--- src/rtl/boron_round_permutation_unit.sv ---
// boron_round_permutation_unit: iterative per-word rotate permutation with valid/ready handshakes.
// Optional BORON_RPERM_OPCNT_EN adds op_count_o, a count of completed output handshakes.
module boron_round_permutation_unit #(
    parameter int WORD_W = 16,
    parameter int NWORDS = 4,
    parameter logic [8*NWORDS-1:0] ROT_VEC = {8'd9, 8'd7, 8'd4, 8'd1},
    parameter int RND_W = 5
) (
    input  logic                     clk_i,
    input  logic                     rst_i,
    input  logic                     in_valid_i,
    output logic                     in_ready_o,
    input  logic                     mode_i,
    input  logic [RND_W-1:0]         rounds_i,
    input  logic [NWORDS*WORD_W-1:0] data_i,
    output logic                     out_valid_o,
    input  logic                     out_ready_i,
    output logic [NWORDS*WORD_W-1:0] data_o,
    output logic                     busy_o
`ifdef BORON_RPERM_OPCNT_EN
    ,output logic [31:0]             op_count_o
`endif
);
    localparam int BW = NWORDS * WORD_W;
    typedef enum logic [1:0] {IDLE, RUN, DONE} state_t;
    state_t state, state_nx;
    logic [BW-1:0] work, rotated;
    logic mode;
    logic [RND_W-1:0] cnt;
    logic accept;
    for (genvar k = 0; k < NWORDS; k++) begin : g_word
        localparam int AMT = int'(ROT_VEC[8*k +: 8]) % WORD_W;
        logic [2*WORD_W-1:0] dbl;
        // Slicing a doubled word gives a rotate without any shift-by-width corner case
        assign dbl = {work[k*WORD_W +: WORD_W], work[k*WORD_W +: WORD_W]};
        assign rotated[k*WORD_W +: WORD_W] = mode ? dbl[AMT +: WORD_W] : dbl[WORD_W-AMT +: WORD_W];
    end
    assign accept      = (state == IDLE) && in_valid_i;
    assign in_ready_o  = (state == IDLE);
    assign out_valid_o = (state == DONE);
    assign busy_o      = (state != IDLE);
    assign data_o      = work;
    always_comb begin
        state_nx = state;
        if (accept) state_nx = (rounds_i == '0) ? DONE : RUN;
        if (state == RUN && cnt == RND_W'(1)) state_nx = DONE;
        if (state == DONE && out_ready_i) state_nx = IDLE;
    end
    always_ff @(posedge clk_i or posedge rst_i) begin
        if (rst_i) begin
            state <= IDLE;
            work  <= '0;
            mode  <= 1'b0;
            cnt   <= '0;
        end else begin
            state <= state_nx;
            if (accept) begin
                work <= data_i;
                mode <= mode_i;
                cnt  <= rounds_i;
            end else if (state == RUN) begin
                work <= rotated;
                cnt  <= cnt - RND_W'(1);
            end
        end
    end
`ifdef BORON_RPERM_OPCNT_EN
    always_ff @(posedge clk_i or posedge rst_i) begin
        if (rst_i) op_count_o <= '0;
        else if (out_valid_o && out_ready_i) op_count_o <= op_count_o + 32'd1;
    end
`endif
endmodule

--- config.mk ---
export PLATFORM = asap7
export DESIGN_NAME = boron_round_permutation_unit
export DESIGN_NICKNAME = d
export VERILOG_FILES = /design/src/rtl/boron_round_permutation_unit.sv
export SDC_FILE = /design/constraint.sdc
export NUM_CORES = 1
export LEC_CHECK = 0
export ABC_AREA = 1
export BUFFER_PORTS_ARGS = -buffer_cell BUFx2_ASAP7_75t_R
export CAP_MARGIN = 10
export CORE_ASPECT_RATIO = 2
export CORE_MARGIN = 3
export CORE_UTILIZATION = 50
export CORNER = BC
export CTS_CLUSTER_SIZE = 8
export DETAILED_ROUTE_END_ITERATION = 6
export PLACE_DENSITY = 0.79
export SLEW_MARGIN = 25
export SYNTH_ARGS = -nofsm -noshare
export SYNTH_HDL_FRONTEND = slang
export SYNTH_SLANG_ARGS = --single-unit
--- constraint.sdc ---
# times in ps, capacitances in fF
create_clock -name clk_i -period 170 [get_ports clk_i]
set_input_delay 51 -clock clk_i [delete_from_list [all_inputs] [get_ports clk_i]]
set_output_delay 51 -clock clk_i [all_outputs]
set_load 5 [all_outputs]
After elaboration in Yosys (flattened, before gate mapping):

Index checks and enable logic that the tools add are counted.

* register bits: 72
* bits in latches: 0
* bits in writable memories: 0
* bits in read-only memories: 0
* input bits: 74
* output and inout port bits: 67
* word-level logic and storage cells: 28
* memories kept: 0

* add/sub/neg operators: 1
* $mul: 0
* divide/modulo/power cells: 0
* order comparisons: 0
* equality and inequality tests: 3
* shift operators: 0
* mux-type cells: 12
* bitwise logic cells: 0
* reductions and logical operators: 8

Operator list (count)
* 2-to-1 mux 64 bit: 2
* 2-to-1 mux 16 bit: 4
* 2-to-1 mux 5 bit: 2
* 2-to-1 mux 2 bit: 4
* equality test 5 x 1 -> 1 bit, second input constant: 1
* zero test 5 bit: 1
* subtractor 5 x 1 -> 5 bit, second input constant: 1
* nonzero test 2 bit: 2
* logical AND 1 bit: 3
* nonzero test 3 bit: 1
* equality test 2 x 1 -> 1 bit, second input constant: 1
* equality test 2 bit, second input constant: 1
* zero test 2 bit: 1

Longest topological paths before layout:

Gate-level depths: netlist (run 1).

* depth in word-level cells: 5
* depth in mapped cells: 7
* depth with buffers taken out: 6

Least setup slack after synthesis (run 1):

Ideal clock, no wire load.

* path type: register to register
* from: reg state[0]
* to: reg cnt[4]
* setup time: 15.3 ps
* arrival time: 152.6 ps
* required time: 154.7 ps
* setup slack: 2.2 ps
* stages on the path, launching flop included: 7
* path buffers: 2
* clock period less this slack: 167.8 ps
* cells stage by stage: DFFASRHQNx1 -> INVx2 -> OAI21x1 -> BUFx3 -> BUFx4f -> AOI22x1 -> OAI21x1

* cells in the longest elaborated chain, start to end: 3
* elaborated cells between the ends (all ways): 5
* those cells by class: eq/ne (1); mux (1); reduce/logical (3)

RTL lines
* from (decl): line 26 `state_t state, state_nx;`
* from (signal assigned): line 56 `state <= state_nx;`
* zero test 2 bit: line 38 `assign accept = (state == IDLE) && in_valid_i;`
* logical AND 1 bit: line 38
* 2-to-1 mux 5 bit or nonzero test 2 bit (tied branches)
* to (signal assigned): line 60 `cnt <= rounds_i;`
* to (signal assigned): line 63 `cnt <= cnt - RND_W'(1);`
* to (decl): line 29 `logic [RND_W-1:0] cnt;`

Several ways; a longest one is shown, not always the timed one.
A chain may end at the register's enable or synchronous reset.

Final worst setup path (run 1):

* from: reg state[0]
* to: out out_valid_o

* cells in the longest elaborated chain, start to end: 1

RTL lines
* equality test 2 bit: line 40 `assign out_valid_o = (state == DONE);`
* to (decl): line 16 `output logic out_valid_o,`

Every way passes these cells.

==> results_dict.tcl, run 1 <==
set metrics [dict create \
    status "complete, but fails checks" \
    failed_checks "setup timing" \
    p_comb_frac 0.097 \
    worst_slack_ps -25.19 \
    place_hpwl_um 1677 \
    netlist-cell-type-count 19 \
    crit_buf_inv 3 \
    r2r_slack_ps -20 \
    power.internal_uw 685.1 \
    fin_crit_sh 1.148 \
    yosys_warnings 1 \
    clockRootBuffer "BUFx4" \
    endpoint_kind "output pin" \
    path_class "flop to output pin" \
    antennaDiodeCount 0 \
    cts_tree "built" \
    port_buffers 140 \
    switching_share 0.2923 \
    path_clk_slew_ps 19 \
    crit_path_start_kind "flop" \
    wire_per_inst_um 2.465 \
    holdCritPathClass "input port to async pin" \
    area_delta_synth_final_pct 65.71 \
    cp.required_ps 119 \
    die_h_um 23.68 \
    wl_m2_um 792 \
    yosys_register_bits 72 \
    wl_m3_um 1616 \
    cts_buffer_depth 2 \
    slew-limit-headroom 0.7532 \
    dieArea_um2 351.5 \
    p_leak_uw 0.1148 \
    worstMarginPinSlew_ps 78.96 \
    first_pass_iters 5 \
    finalHoldViolCount 0 \
    dp.cells 999 \
    drive_above_1_share 0.4785 \
    seq_power_share 0.448 \
    htreeDepth 3 \
    drc 0 \
    power-per-cell-area_mw_per_mm2 7473 \
    arrival_ps 144 \
    ir_drop_mv 3.567 \
    top_layer_used "M7" \
    place_area_um2 96.72 \
    dr.first_iter.drc_count 96 \
    grt_overflow_total 0 \
    stdcell_count 1200 \
    wl_m4_um 355 \
    place_congestion 0.5589 \
    seq_area_frac_synth 0.3491 \
    synth.top_cell.area_share 0.3491 \
    start_util 0.5141 \
    totalWireLength_um 2958 \
    finish.utilization 0.8519 \
    vias_per_cell 6.359 \
    die_x_um 14.84 \
    grt_start_max_net_pins 40 \
    detail-route-antenna-nets 0 \
    fillCellCount 524 \
    numClockSinks 72 \
    grtUsageTotal 0.07861 \
    grt_pass1_vias 6637 \
    cp_max_fo 2 \
    synthCells 658 \
    crit_family "flip-flops" \
    cts_hold_buffers 0 \
    worst_path_most_repeated_cell "BUFx3" \
    post-synth-top-area-cell "DFFASRHQNx1" \
    r2r_end "cnt[1]" \
    drv_cap 0 \
    finalNetCount 1143 \
    grt_first_pass_wirelength_um 3529 \
    final_max_slew_viol_count 0 \
    setup-violations-final 124 \
    fin_worst_skew_ps 3.234 \
    finalWorstPathRequiredPeriod_ps 195.2 \
    worstPathCellList "BUFx3 > INVx3 > NOR2x1 > BUFx3" \
    rows 64 \
    max_freq_ghz 5.123 \
    whs_ps 8.379 \
    vias 7631 \
    syn_area_um2 78.19 \
    worst-r2r-cell-count 9 \
    p_clk_frac 0.455 \
    slowest_stage "DFFASRHQNx1" \
    synthTopCellsByArea "DFFASRHQNx1 (35%), NOR2x1 (13%), NAND2x1 (13%)" \
    cp_slowest_stage_delay_ps 45 \
    p_switching_uw 283.1 \
    r2r_start "state[0]" \
    synth_area_per_cell_um2 0.1188 \
    cts_buffers 9 \
    total_power_uw 968.3 \
    core_um2 152.1 \
    rsz0062_at_grt "true" \
    io_pins 141 \
    finalInstanceArea_um2 129.6 \
    worstSkewPairLatency_ps 48 \
]
stage by stage:
step                setup WS [ps]  TNS [ps]
floorplan                   2.169         0
finish                     -25.19     -1262
detailed placement          1.117         0
global route               -30.95     -1849
global placement            2.673         0
CTS                        -24.08    -508.3
cells in the final DEF, fill, tap and decap left out:
| master | count |
|---|---|
| NAND3x1 | 29 |
| INVx2 | 61 |
| AOI22x1 | 4 |
| NAND2x2 | 28 |
| BUFx8 | 1 |
| DFFASRHQNx1 | 72 |
| INVx1 | 51 |
| BUFx2 | 76 |
| AND2x4 | 1 |
| BUFx6f | 96 |
| AOI21x1 | 2 |
| NOR2x1 | 91 |
| BUFx4 | 9 |
| AND3x1 | 1 |
| AND4x1 | 1 |
| NAND2x1 | 87 |
| INVx3 | 1 |
| AO21x1 | 85 |
| AND2x2 | 8 |
| BUFx3 | 167 |
| OAI21x1 | 64 |
| TIEHIx1 | 72 |
| AND3x4 | 3 |
| BUFx4f | 1 |
| BUFx12f | 30 |
| XOR2x2 | 2 |
| BUFx12 | 1 |
| NOR2x2 | 28 |
sequential cells by signal, indices dropped and copies added (netlist names):
signal / count
data_o: 64
mode: 1
state: 2
cnt: 5
synthesized netlist by cell type:
cell type,count
AND2x2,9
AND3x1,2
AND4x1,1
AO21x1,85
AOI21x1,2
AOI22x1,4
BUFx2,21
BUFx3,7
BUFx4f,8
BUFx6f,4
DFFASRHQNx1,72
INVx1,111
INVx2,2
NAND2x1,115
NAND3x1,29
NOR2x1,119
OAI21x1,64
TIEHIx1,1
XOR2x2,2
timing repair:
| action | CTS | global route |
|---|---|---|
| setup endpoints to repair | 67 | 137 |
| cloned | 0 | 25 |
| setup buffers | 101 | 61 |
| pin swaps | 0 | 55 |
| resized for setup | 234 | 181 |
logic make-up (layout without fill, tap and decap cells):
kind of cell / Yosys count / count (layout) / share of synthesized area
simple gates: 275 / 277 / 0.3349
compound gates: 155 / 155 / 0.2010
buf+inv: 153 / 494 / 0.1104
flops: 72 / 72 / 0.3491
xor+xnor: 2 / 2 / 0.004102
other cells: 1 / 72 / 0.0005594
layer usage:
layer / up-vias / GRT usage
M1: 2767 / -
M2: 4072 / 0.1354
M3: 658 / 0.1709
M4: 130 / 0.03825
M5: 2 / 0.03692
M6: 2 / 0
M7: - / 0
final cells by class:
| type | count | area, um^2 | area share |
|---|---|---|---|
| Multi-Input combinational cell | 434 | 46.07 | 0.3556 |
| Inverter | 113 | 5.861 | 0.04523 |
| Tap cell | 128 | 3.732 | 0.02881 |
| Tie cell | 72 | 3.149 | 0.02431 |
| Timing Repair Buffer | 367 | 41.92 | 0.3235 |
| Sequential cell | 72 | 27.29 | 0.2106 |
| Clock buffer | 14 | 1.545 | 0.01193 |
power groups by stage:
| stage | Combinational (uW) | Sequential, uW | Clock [uW] |
|---|---|---|---|
| floorplan | 34.1 | 448 | 0 |
| global placement | 86.6 | 447 | 0 |
| detailed placement | 86.7 | 447 | 0 |
| CTS | 86.9 | 434 | 437 |
| global route | 97.7 | 434 | 455 |
| finish | 93.6 | 434 | 441 |
worst max-delay path by stage:
| stage | from | to | cells past startpoint |
|---|---|---|---|
| floorplan | state[0] | cnt[4] | 6 |
| global placement | in_valid_i | data_o[31] | 5 |
| detailed placement | in_valid_i | data_o[27] | 5 |
| CTS | state[0] | busy_o | 4 |
| global route | state[0] | busy_o | 4 |
| finish | state[0] | out_valid_o | 4 |
Note: power is estimated with default switching activity, not from simulation.
==> inputs of run 2 (changes only) <==
CORE_UTILIZATION = 56   (was 50)
PLACE_DENSITY = 0.83   (was 0.79)
SKIP_CTS_REPAIR_TIMING = 1   (was not set)
clock period = 206 ps   (was 170 ps; I/O delays follow)
==> results_dict.tcl, run 2 (same netlist as run 1, synthesis figures left out) <==
set metrics [dict create \
    cts_buffer_depth 2 \
    area_delta_synth_final_pct 23.85 \
    cp_slowest_stage_delay_ps 55 \
    clockRootBuffer "BUFx4" \
    die_h_um 22.71 \
    p_clk_frac 0.475 \
    endpoint_kind "output pin" \
    stdcell_count 998 \
    critPathLaunch "state[1]" \
    numClockSinks 72 \
    start_util 0.5709 \
    arrival_ps 150 \
    htreeDepth 3 \
    p_comb_frac 0.086 \
    largest_register_ffs 64 \
    fillCellCount 780 \
    dp.cells 974 \
    final_max_slew_viol_count 0 \
    wl_m4_um 250 \
    top_layer_used "M5" \
    finalNetCount 945 \
    power.internal_uw 572.1 \
    wl_m3_um 1041 \
    mostFrequentLayoutCell "BUFx2" \
    drv_cap 0 \
    setup-violations-final 3 \
    cp_max_fo 5 \
    vias_per_cell 6.149 \
    max_freq_ghz 4.717 \
    grt_overflow_total 0 \
    cts_tree "built" \
    wl_m2_um 578 \
    core_um2 137.0 \
    rows 61 \
    ir_drop_mv 4.431 \
    worstMarginPinSlew_ps 81.62 \
    antennaDiodeCount 0 \
    path_class "flop to output pin" \
    drive_above_1_share 0.2352 \
    switching_share 0.2972 \
    fin_worst_skew_ps 2.772 \
    slowest_stage "DFFASRHQNx1" \
    worstPathCellList "BUFx3 > NOR2x1 > BUFx3" \
    grt_start_max_net_pins 34 \
    finalWorstPathRequiredPeriod_ps 212.0 \
    status "complete, but fails checks" \
    p_leak_uw 0.05905 \
    seq_power_share 0.439 \
    finish.utilization 0.7070 \
    failed_checks "setup timing" \
    wire_per_inst_um 2.039 \
    p_switching_uw 242.0 \
    grtUsageTotal 0.07429 \
    slew-limit-headroom 0.7449 \
    finalSetupTns_ps -12.40 \
    fin_crit_sh 1.029 \
    grt_pass1_vias 6023 \
    worst_path_most_repeated_cell "BUFx3" \
    crit_path_start_kind "flop" \
    min_from "rounds_i[0]" \
    vias 6137 \
    path_clk_slew_ps 17 \
    grt_first_pass_wirelength_um 3109 \
    holdCritPathClass "input port to flop" \
    place_hpwl_um 1653 \
    totalWireLength_um 2035 \
    dr.first_iter.drc_count 138 \
    worstSkewPairLatency_ps 48 \
    power-per-cell-area_mw_per_mm2 8407 \
    dieArea_um2 326.0 \
    first_pass_iters 4 \
    cts_buffers 9 \
    finalHoldViolCount 0 \
    rsz0062_at_grt "true" \
    final_cell_mix "BUFx2 (138), NOR2x1 (119), NAND2x1 (115), INVx1 (106), AO21x1 (85)" \
    drc 0 \
    die_x_um 14.36 \
    port_buffers 140 \
    io_pins 141 \
    r2r_start "state[1]" \
    detail-route-antenna-nets 0 \
    place_congestion 0.5684 \
    worst_slack_ps -5.981 \
    cp.required_ps 144 \
]
-- run 2: changes by cell type in the layout (fill, tap and decap cells not counted), sizes merged --
cell / before / now
AND3: 4 / 2
BUF: 381 / 183
INV: 113 / 117
-- run 2: critical path, delay by kind of cell (launching register included) --
kind	cells	cell delay, ps
buffers and inverters	2	39
flip-flops	1	55
AND/OR/NAND/NOR	1	8
-- run 2: final cells by class --
class | instances | area (um^2) | share of cell area
Sequential cell | 72 | 27.29 | 0.2818
Clock buffer | 12 | 1.458 | 0.01506
Inverter | 113 | 5.045 | 0.05209
Multi-Input combinational cell | 432 | 42.34 | 0.4372
Tap cell | 122 | 3.558 | 0.03674
Timing Repair Buffer | 171 | 13.69 | 0.1414
Clock inverter | 4 | 0.3062 | 0.003162
Tie cell | 72 | 3.149 | 0.03252
-- run 2: power groups by stage --
stage                     clock network [uW]  logic [uW]  registers (uW)
after floorplan                            0        28.1             371
after global placement                     0        68.5             369
after detailed placement                   0        68.9             369
after CTS                                390        69.1             358
after global routing                     403        74.0             357
final                                    387        69.8             358
-- run 2: path summary, 6_finish.rpt --
check / slack, ps / cells past startpoint / endpoint
max: -6 / 3 / out_valid_o
min: 25 / 3 / cnt[0]
max reg2reg: 9 / 7 / data_o[3]
min reg2reg: 53 / 3 / data_o[7]
max in group asynchronous: 122 / 3 / data_o[52]
min in group asynchronous: 26 / 2 / cnt[0]
-- run 2: metrics by stage --
step / instance area, um^2 / power [uW] / setup WS [ps] / hold WS [ps]
global placement: 94.19 / 437.2 / 19.89 / 53.54
CTS: 95.95 / 817.5 / -26.93 / 22.77
finish: 96.84 / 814.2 / -5.981 / 25.41
global route: 96.84 / 834.9 / -12.96 / 21.37
floorplan: 81.30 / 398.7 / 15.16 / 52.61
detailed placement: 94.19 / 437.6 / 17.24 / 54.50
-- run 2: per-layer routing --
| layer | global-route usage | up-vias |
|---|---|---|
| M5 | 0.03728 | 0 |
| M3 | 0.1609 | 394 |
| M7 | 0 | - |
| M4 | 0.03975 | 87 |
| M6 | 0 | 0 |
| M2 | 0.1242 | 3287 |
| M1 | - | 2369 |
==> inputs of run 3 (changes only) <==
MAX_ROUTING_LAYER = M5   (was not set)
PLACE_DENSITY = not set   (was 0.83)
PLACE_DENSITY_LB_ADDON = 0.25   (was not set)
TNS_END_PERCENT = 10   (was not set)
==> results_dict.tcl, run 3 (same netlist as run 1, synthesis figures left out) <==
set metrics [dict create \
    status "complete, but fails checks" \
    failed_checks "setup timing" \
    holdCritPathClass "input port to async pin" \
    r2r_slack_ps 13 \
    m4_usage 0.03342 \
    detail-route-antenna-nets 0 \
    vias 6091 \
    wire_per_inst_um 2.044 \
    pre_cts_ws_ps 17.38 \
    start_util 0.5709 \
    core_um2 137.0 \
    gr-usage-m3 0.1576 \
    grt_pass1_vias 5995 \
    finalWorstPathRequiredPeriod_ps 212.6 \
    worstSkewPairLatency_ps 47 \
    die_x_um 14.36 \
    worst-r2r-cell-count 7 \
    final_cell_mix "BUFx2 (137), NOR2x1 (119), NAND2x1 (115), INVx1 (107), AO21x1 (85)" \
    dieArea_um2 326.0 \
    grt_start_max_net_pins 37 \
    grt_overflow_total 0 \
    area_delta_synth_final_pct 24.22 \
    slew-limit-headroom 0.7034 \
    largest_register_ffs 64 \
    finalNetCount 944 \
    htreeDepth 3 \
    io_pins 141 \
    numClockSinks 72 \
    path_clk_slew_ps 17 \
    endpoint_kind "output pin" \
    clockRootBuffer "BUFx4" \
    power-per-cell-area_mw_per_mm2 8753 \
    cts_tree "built" \
    vias_per_cell 6.115 \
    ir_drop_mv 4.159 \
    rsz0062_at_grt "true" \
    cts_buffers 9 \
    final_max_slew_viol_count 0 \
    seq_area_um2 27.29 \
    place_hpwl_um 1640 \
    cp_max_fo 5 \
    crit_path_start_kind "flop" \
    grtUsageTotal 0.09669 \
    groute.layer.m2.usage 0.1355 \
    r2r_start "state[0]" \
    multi_input_area_um2 42.34 \
    top_usage_layer "M3" \
    drv_cap 0 \
    max_freq_ghz 4.704 \
    finish.utilization 0.7092 \
    totalWireLength_um 2036 \
    dr.first_iter.drc_count 179 \
    antennaDiodeCount 0 \
    fin_worst_skew_ps 2.969 \
    whs_ps 22.82 \
    r2r_end "data_o[38]" \
    fillCellCount 807 \
    port_buffers 140 \
    arrival_ps 151 \
    path_class "flop to output pin" \
    rows 61 \
    place_congestion 0.6241 \
    setup-violations-final 3 \
    cp.required_ps 144 \
    p_leak_uw 0.05955 \
    drive_above_1_share 0.2323 \
    fin_crit_sh 1.032 \
    die_h_um 22.71 \
    drc 0 \
    first_pass_iters 4 \
    grt_first_pass_wirelength_um 3121 \
    worst_slack_ps -6.591 \
    cts_buffer_depth 2 \
    mostFrequentLayoutCell "BUFx2" \
    finalHoldViolCount 0 \
    worstMarginPinSlew_ps 94.92 \
]
run 3: worst max-delay path by stage:
stage | start | endpoint | slack (ps) | cells after the start
after global routing | state[0] | busy_o | -13 | 3
after CTS | state[1] | busy_o | -25 | 3
after detailed placement | in_valid_i | data_o[8] | 17 | 5
final | state[0] | busy_o | -7 | 3
after global placement | in_valid_i | data_o[6] | 19 | 5
after floorplan | rst_i | cnt[0] | 15 | 1
run 3: cell type report:
| type | instances | area share |
|---|---|---|
| clock buffers | 14 | 0.01921 |
| clock inverters | 1 | 0.0007505 |
| inverters | 113 | 0.05179 |
| multi-input cells | 432 | 0.4359 |
| flip-flops and latches | 72 | 0.2810 |
| well taps | 122 | 0.03663 |
| tie cells | 72 | 0.03242 |
| repair buffers | 170 | 0.1423 |
run 3: power by group:
part           switching (uW)  leakage, uW  internal, uW
Clock                     190      0.00161           232
Sequential                  0      0.00817           358
Combinational            41.7       0.0498          28.5
run 3: critical path, cell delays in order (launching register included):
cell and delay (ps):
DFFASRHQNx1 56, AND2x2 27, INVx2 7, BUFx6f 13
run 3: stage by stage:
stage                     cells  area, um^2  TNS (ps)  power [uW]
after floorplan             729       81.30         0       398.7
after global placement      974       94.42         0       437.7
after detailed placement    974       94.42         0       437.8
after CTS                   989       96.36    -61.43       850.7
after global routing        996       97.13    -35.46       871.2
final                       996       97.13    -16.13       850.2
run 3: per-layer routing:
metal	routed length [um]	vias up	share of wire
M7	0	-	0
M6	0	0	0
M5	152	0	0.075
M4	203	87	0.10
M3	1037	320	0.51
M2	642	3318	0.32
M1	-	2366	-
